==> src/rtl/gate_share_arbiter.sv <==
// Round-robin arbiter sharing one registered bitwise gate unit among NREQ requesters.
// Define GATE_ARB_OPSEL_EN to add a per-requester req_op port selecting OR/AND/XOR/NOR.
module gate_share_arbiter #(
  parameter int NREQ  = 4,
  parameter int WIDTH = 8,
  parameter int IDW   = 2
) (
  input  logic                  clk,
  input  logic                  rst_n,
  input  logic [NREQ-1:0]       req_valid,
  output logic [NREQ-1:0]       req_ready,
  input  logic [NREQ*WIDTH-1:0] req_a,
  input  logic [NREQ*WIDTH-1:0] req_b,
`ifdef GATE_ARB_OPSEL_EN
  input  logic [NREQ*2-1:0]     req_op,
`endif
  output logic                  res_valid,
  input  logic                  res_ready,
  output logic [WIDTH-1:0]      res_data,
  output logic [IDW-1:0]        res_id,
  output logic                  busy
);

  typedef enum logic [1:0] {IDLE, EXEC, RESP} state_t;

  state_t           state, state_d;
  logic [IDW-1:0]   last_grant, cur_id, win_id, idx;
  logic             win_found;
  logic [WIDTH-1:0] op_a, op_b, gate_out;
  logic [WIDTH-1:0] a_arr [NREQ];
  logic [WIDTH-1:0] b_arr [NREQ];
`ifdef GATE_ARB_OPSEL_EN
  logic [1:0]       op_arr [NREQ];
  logic [1:0]       op_sel;
`endif

  always_comb begin
    for (int unsigned i = 0; i < NREQ; i++) begin
      a_arr[i] = req_a[i*WIDTH +: WIDTH];
      b_arr[i] = req_b[i*WIDTH +: WIDTH];
`ifdef GATE_ARB_OPSEL_EN
      op_arr[i] = req_op[i*2 +: 2];
`endif
    end
  end

  // Search starts just past the previous winner and wraps modulo NREQ.
  always_comb begin
    win_found = 1'b0;
    win_id    = '0;
    idx       = '0;
    for (int unsigned k = 1; k <= NREQ; k++) begin
      idx = IDW'((32'(last_grant) + k) % 32'(NREQ));
      if (!win_found && req_valid[idx]) begin
        win_found = 1'b1;
        win_id    = idx;
      end
    end
  end

  always_comb begin
    gate_out = op_a | op_b;
`ifdef GATE_ARB_OPSEL_EN
    case (op_sel)
      2'b01:   gate_out = op_a & op_b;
      2'b10:   gate_out = op_a ^ op_b;
      2'b11:   gate_out = ~(op_a | op_b);
      default: gate_out = op_a | op_b;
    endcase
`endif
  end

  // req_ready is qualified by rst_n so no grant is visible while reset is held.
  always_comb begin
    state_d   = state;
    req_ready = '0;
    case (state)
      IDLE: if (win_found && rst_n) begin
        req_ready[win_id] = 1'b1;
        state_d           = EXEC;
      end
      EXEC: state_d = RESP;
      RESP: if (res_ready) state_d = IDLE;
      default: state_d = IDLE;
    endcase
  end

  always_ff @(posedge clk or negedge rst_n) begin
    if (!rst_n) begin
      state      <= IDLE;
      last_grant <= IDW'(NREQ - 1);
      cur_id     <= '0;
      op_a       <= '0;
      op_b       <= '0;
      res_valid  <= 1'b0;
      res_data   <= '0;
      res_id     <= '0;
`ifdef GATE_ARB_OPSEL_EN
      op_sel     <= '0;
`endif
    end else begin
      state <= state_d;
      case (state)
        IDLE: if (win_found) begin
          op_a   <= a_arr[win_id];
          op_b   <= b_arr[win_id];
          cur_id <= win_id;
`ifdef GATE_ARB_OPSEL_EN
          op_sel <= op_arr[win_id];
`endif
        end
        EXEC: begin
          res_data  <= gate_out;
          res_id    <= cur_id;
          res_valid <= 1'b1;
        end
        RESP: if (res_ready) begin
          res_valid  <= 1'b0;
          last_grant <= cur_id;
        end
        default: ;
      endcase
    end
  end

  assign busy = (state != IDLE);

endmodule

==> config.mk <==
export PLATFORM = ihp-sg13g2
export DESIGN_NAME = gate_share_arbiter
export DESIGN_NICKNAME = d
export VERILOG_FILES = /design/src/rtl/gate_share_arbiter.sv
export SDC_FILE = /design/constraint.sdc
export NUM_CORES = 1
export LEC_CHECK = 0
export BUFFER_PORTS_ARGS = -buffer_cell sg13g2_buf_4
export CORE_MARGIN = 20
export CORE_UTILIZATION = 53
export CTS_CLUSTER_SIZE = 4
export DETAILED_ROUTE_END_ITERATION = 6
export GPL_TIMING_DRIVEN = 0
export PLACE_DENSITY = 0.82
export SKIP_LAST_GASP = 1
export SLEW_MARGIN = 20
export SYNTH_ARGS = -nofsm -noshare
export SYNTH_HDL_FRONTEND = slang
export SYNTH_SLANG_ARGS = --single-unit
export TNS_END_PERCENT = 50
==> constraint.sdc <==
create_clock -name clk -period 1.2 [get_ports clk]
set_input_delay 0.06 -clock clk [delete_from_list [all_inputs] [get_ports clk]]
set_output_delay 0.06 -clock clk [all_outputs]
set_load 0.01 [all_outputs]
=== Word-level counts from Yosys, hierarchy flattened ===
Cells that the tools add are included.

* Word-level logic and storage cells: 71
* Input port bits: 71
* Flip-flop bits (word level): 33
* Output and inout bits: 16

* Magnitude comparators: 7
* $add $sub $neg: 4
* Bitwise gates (word level): 2
* Muxes and demuxes: 31
* Equality and inequality tests: 4
* Reductions and logical operators: 15

{| class="wikitable"
|+ Operators with widths
! operator !! count
|-
| 8-bit binary-select mux with 2-bit select || 2
|-
| 8-bit two-way mux || 4
|-
| 2-bit by 3-bit < comparator with 1-bit output (second input constant) || 5
|-
| 2-bit two-way mux || 6
|-
| 1-bit two-way mux || 10
|-
| 1-bit binary-select mux with 2-bit select || 4
|-
| 4-bit two-way mux || 2
|-
| 8-bit OR || 1
|-
| 2-bit AND reduction || 4
|-
| 2-bit one-hot mux with 3 select lines || 1
|-
| 1-bit logical AND || 5
|-
| 2-bit by 1-bit adder with 2-bit output (second input constant) || 2
|-
| 2-bit adder (second input constant) || 2
|-
| 2-bit inequality test (second input constant) || 2
|-
| 2-bit nonzero test || 2
|-
| 3-bit greater-or-equal comparator (second input constant) || 1
|-
| 1-bit zero test || 3
|-
| 2-bit inverter with 3-bit output || 1
|-
| 1-bit demux with 2-bit select || 1
|-
| 2-bit by 1-bit == test with 1-bit output (second input constant) || 1
|-
| 2-bit == test (second input constant) || 1
|-
| 2-bit by 1-bit greater-or-equal comparator with 1-bit output (second input constant) || 1
|-
| 2-bit zero test || 1
|-
| 1-bit one-hot mux with 2 select lines || 1
|}

=== Logic depth before layout (Yosys ltp) ===
Gate-level depths: netlist (run 1).

* Word-level depth: 19
* Gate-level depth with buffers: 8
* Depth with buffers taken out: 5

=== Worst setup path after synthesis (run 1) ===
No wires, ideal clock.

* Path kind: register to register
* From: register state[1]
* To: register op_a[7]
* Buffers on the path: 2
* Data arrival time: 878 ps
* Period minus slack after synthesis: 1001 ps
* Library setup time: 123 ps
* Stages on the path, launching flop included: 8
* Required time: 1077 ps
* Slack: 199 ps
* Cells stage by stage: dfrbpq_1 -> or2_1 -> a21o_1 -> buf_2 -> buf_8 -> a221oi_1 -> a21o_1 -> o21ai_1

* Word-level cells in the longest chain between the ends: 2

{| class="wikitable"
|+ RTL lines
! item !! line !! RTL
|-
| start: declaration || 26 || <nowiki>state_t state, state_d;</nowiki>
|-
| start signal: assignment || 102 || <nowiki>state <= state_d;</nowiki>
|-
| 2-bit zero test || 103 || <nowiki>case (state)</nowiki>
|-
| 2-bit AND reduction (no source line) || - ||
|-
| end signal: assignment || 105 || <nowiki>op_a <= a_arr[win_id];</nowiki>
|-
| end: declaration || 29 || <nowiki>logic [WIDTH-1:0] op_a, op_b, gate_out;</nowiki>
|}

No other way between the ends.
A chain may end at the register's enable or synchronous reset.

=== Worst setup path in the final report (run 1) ===
* From: register state[0]
* To: register op_a[5]

Same word-level chain as after synthesis.

==> flow_summary.toml, run 1 <==
[run_status]
outcome = "finished, violations left"
violations = "setup timing"

[logic_synthesis]
synthesis.nets = 372
syn_area_per_cell_sq_um = 14.3
ys_warn_count = 1
synth-seq-cells = 33
syn_inst = 301
synth_seq_area_share_pct = 37.5
yosysUniqueCellTypes = 24
yosysTopAreaCell = "dfrbpq_1"
synth.area.top_cells = "dfrbpq_1, a21oi_1, o21ai_1"
synthFlopType = "dfrbpq_1"
synth_most_common_cell = "a21oi_1"
synth_area_sq_um = 4310
synth_top_area_share_pct = 37.5
synth_commonest_cells = "a21oi_1, dfrbpq_1, o21ai_1"

[cts]
root_buffer = "buf_4"
cts_made_buffers = 9
tritoncts = "built"
cts_max_level = 3
clkTransAtPathRegs_ps = 40
cts_buffer_depth = 2
clock_latency_ps = 230
cts.sinks = 33

[worst_setup_path]
slowest_stage = "dfrbpq_2"
cp.arrival_ps = 1360
worstPathCellList = "or2_1 -> a21oi_2 -> buf_8 -> buf_2 -> buf_4 -> buf_4 -> nor2_1 -> nor2_1 -> a21o_1"
startpoint_type = "flop"
required_ps = 1300
critPathMaxStageDelay_ps = 200
worstPathMaxFanout = 8
path_class = "flop to flop"
critPathCaptureType = "flop"

[timing]
slew_headroom_pct = 90.3
setup_viol = 24
rsz0062_at_grt = "true"
tightest_slew_ps = 243
fin_crit_ps = 1260
fin_worst_skew_ps = 9.02
finalHoldViolCount = 0
min_period_over_period_pct = 105
drv_slew = 0
clock.fmax_ghz = 0.792
drv_fanout = 0
layout_setup_ws_ps = -62.1

[drt]
first_pass_iters = 4
viasPerCell = 6.47
post_drt_wl_per_cell_microns = 29.7
routed_wl_microns = 13500
drtIter0Drc = 324
antenna_left = 0
vias = 2942
drc = 0

[cells_and_area]
nFillCells = 304
multi_input_area_sq_um = 2320
antenna_cells = 0
final_nets = 521
post-route-cell-area_sq_um = 6360
area_delta_synth_final_pct = 47.4
ff_latch_area_sq_um = 1620
drive_above_1_share_pct = 32.7

[floorplanning]
rows = 23
core_sq_um = 7800
die_h_microns = 130
die_area_sq_um = 17000
start_util_pct = 55.3
ios = 87
fp.dieW_microns = 130
tapcell.inserted = 0

[grt]
antenna_found_initial = 0
grt_pass1_vias = 2778
grt.total_usage_pct = 10.6
grt_overflow = 0
grt_pass1_wl_microns = 20000
grt_max_degree = 9

[placed_design]
portBuffers = 84
dp_hpwl_microns = 9890
gp_congestion = 0.550
place_area_sq_um = 5730

[power]
vdd_drop_max_mv = 11.1
p_per_area_nw_per_um2 = 957
p_total_w = 0.00608
leakage_nw = 154

[run]
drv_cap = 0

[min_path]
worstHoldPathType = "input port to flop"
path summary, 6_finish.rpt:
check,startpoint,cells after the start,slack [ps],to
setup / recovery,state[0],9,-60,op_a[5]
hold / removal,res_ready,2,20,state[1]
setup reg to reg,state[0],9,-60,op_a[5]
hold reg to reg,res_data[2],2,290,res_data[2]
max in group asynchronous,rst_n,4,590,res_data[6]
min in group asynchronous,rst_n,3,390,op_a[2]
repair_timing:
action | CTS | global route
hold buffers | 0 | 0
gates resized for setup | 46 | 7
hold endpoints to repair | 0 | 0
setup endpoints to repair | 29 | 28
pin swaps | 8 | 7
cloned | 0 | 0
setup buffers | 23 | 6
cells in the final DEF (no fill, tap or decap), drive strengths merged:
cell type	synthesis	routed
a22oi	12	12
a221oi	9	9
and4	1	1
nand3b	1	1
a21o	17	17
inv	14	21
o21ai	29	29
buf	25	172
nand2	18	18
dfrbpq	33	33
nor3	10	10
and2	15	15
nand2b	18	18
or2	9	9
nor2	26	26
mux2	10	10
and3	11	11
a21oi	38	38
nor2b	5	5
critical path: cells and delay by family (launching register included):
| kind | cells | cell delay, ps |
|---|---|---|
| buffers and inverters | 4 | 400 |
| AND/OR/NAND/NOR | 3 | 300 |
| AO/OA/AOI/OAI | 2 | 240 |
| flip-flops | 1 | 200 |
layer usage:
layer / global-route usage [%] / vias to the layer above / wire length [microns]
Metal2: 28.7 / 1367 / 7060
Metal4: 0.441 / 8 / 1070
Metal1: - / 1382 / -
Metal5: 0 / - / 29
Metal3: 15.1 / 185 / 5380
per-stage QoR:
step / setup WS (ps) / utilization (%) / TNS [ps] / cells / hold slack (ps)
after floorplan: 199 / - / 0 / 301 / 141
after CTS: -12.3 / 80.6 / -19.8 / 450 / 9.12
final: -62.1 / 81.5 / -553 / 455 / 17.3
after detailed placement: -382 / 73.4 / -6180 / 412 / 238
after global routing: -140 / 81.5 / -2610 / 455 / 7.50
after global placement: -96.4 / 70.9 / -653 / 385 / 225
layout make-up:
cell class | instances | area share (%)
inverters | 14 | 1.23
plain buffers | 25 | 5.25
flip-flops and latches | 33 | 25.5
clock inverters | 7 | 0.599
repair buffers | 138 | 28.9
clock buffers | 9 | 2.05
multi-input cells | 229 | 36.4
state kept, by name, indices dropped and copies added (netlist names):
signal / cells
last_grant: 2
op_b: 8
res_valid: 1
op_a: 8
cur_id: 2
state: 2
res_data: 8
res_id: 2
cell families (layout without fill, tap and decap cells):
kind of cell,count (synthesis),after routing,synth area share [%]
muxes,10,10,4.21
and+or+nand+nor,114,114,23.4
DFF,33,33,37.5
buffers and inverters,39,193,9.34
AOI/OAI and AO/OA,105,105,25.5
where the power goes:
part           internal [W]  total, W  switching (W)
clock network      0.000293  0.000593       0.000300
logic               0.00164   0.00311        0.00147
registers           0.00218   0.00238       0.000203
No activity file was read; power rests on OpenSTA's default activity.
==> run 2, diff against run 1 <==
Settings changed: SETUP_SLACK_MARGIN from default to 0.1.
==> flow_summary.toml, run 2 (synthesis results as in run 1) <==
[run_status]
outcome = "finished, violations left"
violations = "setup timing"

[timing]
fin_worst_skew_ps = 10.0
tightest_slew_ps = 246
setup_viol = 24
drv_fanout = 0
layout_setup_ws_ps = -125
clock.fmax_ghz = 0.755
drv_slew = 0
finalHoldViolCount = 0
min_period_over_period_pct = 110
rsz0062_at_grt = "true"
slew_headroom_pct = 90.2
fin_crit_ps = 1320

[floorplanning]
rows = 23
fp.dieW_microns = 130
die_area_sq_um = 17000
die_h_microns = 130
ios = 87
tapcell.inserted = 0
core_sq_um = 7800
start_util_pct = 55.3

[cells_and_area]
mostFrequentLayoutCells = "buf_4, buf_1, a21oi_1"
multi_input_area_sq_um = 2350
final_nets = 530
antenna_cells = 0
drive_above_1_share_pct = 35.8
ff_latch_area_sq_um = 1620
final_util_pct = 85.4
nFillCells = 264
layout_commonest_cell = "buf_4"
reg_top3 = "op_a x8, op_b x8, res_data x8"
area_delta_synth_final_pct = 54.5

[power]
p_per_area_nw_per_um2 = 990
p_seq_share_pct = 36.4
intPower_w = 0.00440
p_total_w = 0.00659
p_sw_w = 0.00219
leakage_nw = 147
clkPwrFrac_pct = 9.4
swShare_pct = 33.2
p_comb_share_pct = 54.3
vdd_drop_max_mv = 8.60

[cts]
cts.sinks = 33
cts_made_buffers = 9
cts_max_level = 3
clock_latency_ps = 230
holdBufCountCts = 0
root_buffer = "buf_4"
clkTransAtPathRegs_ps = 50
tritoncts = "built"
cts_buffer_depth = 2

[worst_setup_path]
required_ps = 1310
rr_startpoint = "last_grant[1]"
worstPathMaxFanout = 7
r2r_setup_slack_ps = -120
worstRegToRegCells = 11
critPathCaptureType = "flop"
cp.arrival_ps = 1440
startpoint_type = "flop"
rr_endpoint = "op_b[6]"
path_class = "flop to flop"

[min_path]
worstHoldPathType = "input port to flop"
hold_end = "state[1]"
hold_start = "res_ready"
hold_depth = 2

[grt]
grt_max_degree = 9
grt_pass1_vias = 2894
grt_overflow = 0
antenna_found_initial = 0
grt_pass1_wl_microns = 20800
grt.total_usage_pct = 11.1

[drt]
first_pass_iters = 4
post_drt_wl_per_cell_microns = 33.4
viasPerCell = 6.73
routed_wl_microns = 15500
drtIter0Drc = 246
drc = 0
vias = 3121
antenna_left = 0

[placed_design]
dp_hpwl_microns = 9890
gp_congestion = 0.550
portBuffers = 84

[run]
drv_cap = 0
-- run 2: cell count changes in the layout (fill, tap and decap cells not counted) --
cell / delta
a21oi_1: -1
a21oi_2: +1
buf_1: -1
buf_16: +2
buf_2: -2
buf_4: +3
buf_8: +7
nand2_1: -1
nand2_2: +1
nor2_1: -4
nor2_2: +4
nor3_1: -1
nor3_2: +1
-- run 2: stage by stage --
stage                     setup slack [ps]  cells  instance area [sq um]  setup TNS [ps]  hold slack [ps]
final                                 -125    464                   6660           -1720             16.4
after global routing                  -191    464                   6660           -3490             9.66
after CTS                            -8.16    458                   6530           -18.9             9.12
after detailed placement              -382    412                   5730           -6180              238
after global placement               -96.4    385                   5530            -653              225
after floorplan                        199    301                   4310               0              141
-- run 2: repair_timing --
item                       in CTS  in global routing
gates resized for setup        69                  9
setup buffers                  30                  6
setup endpoints to repair      30                 28
pin swaps                      16                 12
-- run 2: area by class of cell --
class	count	share of cell area (%)
buffer	25	5.12
clock buffer	9	1.96
clock inverter	7	0.572
inverter	14	1.17
multi-input combinational	229	35.2
sequential	33	24.4
timing repair buffer	147	31.6
-- run 2: how the worst max path moves through the flow --
| stage | startpoint | endpoint | slack [ps] | cells after the start |
|---|---|---|---|---|
| global route | last_grant[1] | op_b[6] | -190 | 11 |
| CTS | last_grant[1] | op_b[0] | -8 | 10 |
| finish | last_grant[1] | op_b[6] | -120 | 11 |
| floorplan | state[1] | op_a[7] | 200 | 7 |
| detailed placement | req_valid[3] | op_b[7] | -380 | 11 |
| global placement | last_grant[1] | op_b[7] | -100 | 6 |
-- run 2: worst max-delay path: stages, from the launching register on --
cell	delay [ps]
dfrbpq_2	210
buf_8	80
buf_1	90
buf_8	80
o21ai_1	40
nor2b_1	80
buf_2	80
buf_8	80
buf_8	80
o21ai_1	140
a21oi_1	120
a21o_1	130
-- run 2: routing by layer --
layer / GRT usage, % / part of all wire (%) / vias to the layer above / wire (microns)
Metal2: 30.1 / 49 / 1483 / 7630
Metal4: 1.18 / 11 / 8 / 1770
Metal3: 15.3 / 39 / 237 / 5990
Metal1: - / - / 1393 / -
Metal5: 0 / 0.49 / - / 76
-- run 2: power by group through the flow --
stage | Clock [W] | Sequential, W | Combinational (W)
after floorplan | 0 | 0.00235 | 0.00157
after global placement | 0 | 0.00237 | 0.00229
after detailed placement | 0 | 0.00238 | 0.00248
after CTS | 0.000592 | 0.00237 | 0.00317
after global routing | 0.000659 | 0.00242 | 0.00379
final | 0.000617 | 0.00240 | 0.00358
==> run 3, diff against run 2 <==
Settings changed: CORE_UTILIZATION 53 to 40, PLACE_DENSITY 0.82 to default.
==> flow_summary.toml, run 3 (synthesis results as in run 1) <==
[cts]
tritoncts = "built"
cts_made_buffers = 9
cts_max_level = 3
clkTransAtPathRegs_ps = 40
cts.sinks = 33
root_buffer = "buf_4"
cts_buffer_depth = 2
clock_latency_ps = 220

[power]
vdd_drop_max_mv = 10.3
p_total_w = 0.00597
leakage_nw = 280
p_per_area_nw_per_um2 = 929

[floorplanning]
die_h_microns = 144
ios = 87
die_area_sq_um = 20700
rows = 26
start_util_pct = 42.5
fp.dieW_microns = 144
tapcell.inserted = 0
core_sq_um = 10100

[drt]
drtIter0Drc = 169
drt-metal2-wl_microns = 6540
routed_wl_microns = 12300
first_pass_iters = 4
post_drt_wl_per_cell_microns = 26.8
viasPerCell = 5.61
wl_metal4_microns = 321
vias = 2575
drc = 0
dr_wl_metal3_microns = 5430
antenna_left = 0

[worst_setup_path]
critPathCaptureType = "flop"
cp.arrival_ps = 1400
r2r_setup_slack_ps = -90
rr_endpoint = "cur_id[1]"
startpoint_type = "flop"
rr_startpoint = "last_grant[1]"
worstPathMaxFanout = 8
path_class = "flop to flop"
required_ps = 1310
worstRegToRegCells = 10

[timing]
tightest_slew_ps = 246
min_period_over_period_pct = 107
drv_fanout = 0
drv_slew = 0
fin_crit_ps = 1290
hold_ws_ps = 65.1
slew_headroom_pct = 90.2
finalHoldViolCount = 0
setup_viol = 19
clock.fmax_ghz = 0.776
rsz0062_at_grt = "true"
layout_setup_ws_ps = -88.6
fin_worst_skew_ps = 4.72

[grt]
grt_max_degree = 9
grt_overflow = 0
antenna_found_initial = 0
grt.busiest_layer = "Metal2"
metal4_usage_pct = 0
metal2_usage_pct = 21.1
use_metal3_pct = 13.6
grt_pass1_vias = 2778
grt_pass1_wl_microns = 18800
grt.total_usage_pct = 8.46

[cells_and_area]
layout_commonest_cell = "buf_4"
drive_above_1_share_pct = 33.1
mostFrequentLayoutCells = "buf_4, buf_1, a21oi_1"
final_nets = 525
stdcell_count = 459
post-route-cell-area_sq_um = 6430
antenna_cells = 0
reg_top3 = "op_a x8, op_b x8, res_data x8"
area_delta_synth_final_pct = 49.1

[min_path]
worstHoldPathType = "input port to flop"
hold_start = "req_b[29]"
hold_end = "op_b[5]"
hold_depth = 3

[run]
drv_cap = 0

[placed_design]
dp_hpwl_microns = 9740
place_area_sq_um = 5720
gp_congestion = 0.557
dp_slack_ps = -399
portBuffers = 84
dpl.cell_count = 411

[run_status]
outcome = "finished, violations left"
violations = "setup timing"
==> run 3: cell count changes in the layout (fill, tap and decap cells not counted), moves of 2 or more <==
cell / change
a21oi_1: +3
a21oi_2: -3
buf_16: -2
buf_2: +4
buf_4: -3
buf_8: -5
nor2_1: +4
nor2_2: -4
==> run 3: per-stage QoR <==
stage	utilization, %	TNS, ps
2_1_floorplan	-	0
3_3_place_gp	54.5	-1090
3_5_place_dp	56.4	-6560
4_1_cts	63.1	-660
5_1_grt	63.4	-2580
6_report	63.4	-1250
==> run 3: power by group <==
| part | internal, W | switching [W] | total (W) |
|---|---|---|---|
| clock | 0.000292 | 0.000283 | 0.000575 |
| sequential | 0.00218 | 0.000187 | 0.00236 |
| combinational | 0.00169 | 0.00135 | 0.00303 |
| total | 0.00416 | 0.00182 | 0.00597 |
==> run 3: timing repair <==
item / in CTS / in global routing
resized for setup: 50 / 5
endpoints found under the setup margin: 30 / 29
setup buffers: 30 / 1
hold endpoints to repair: 1 / 0
hold buffers: 1 / 0
pin swaps: 10 / 8
==> run 3: worst max-delay path by stage <==
stage                        from  depth (start not counted)        end  slack, ps
floorplan                state[1]                          7    op_a[7]        200
global placement    last_grant[1]                          6    op_a[0]       -160
detailed placement  last_grant[1]                         10    op_a[7]       -400
CTS                 last_grant[1]                         10    op_a[7]        -70
global route        last_grant[1]                         10    op_a[7]       -150
finish              last_grant[1]                         10  cur_id[1]        -90
==> run 3: final cells by class <==
class                      count  area [sq um]
fill                         572          3710
multi-input combinational    229          2320
timing repair buffer         142          1900
sequential                    33          1620
buffer                        25           347
clock buffer                   9           131
inverter                      14          76.2
clock inverter                 7          38.1
==> run 3: worst max-delay path: stages (launching register included) <==
cell      delay, ps
dfrbpq_2        200
buf_8            80
buf_16           70
nor2b_2          60
o21ai_1          70
a221oi_1        230
buf_4           170
buf_8            80
buf_16           70
buf_1            70
mux2_1           90
==> run 3: routing by layer <==
metal	part of all wire, %	vias up
Metal2	53	1124
Metal4	2.6	2
Metal1	-	1387
Metal3	44	62
Metal5	0.098	-
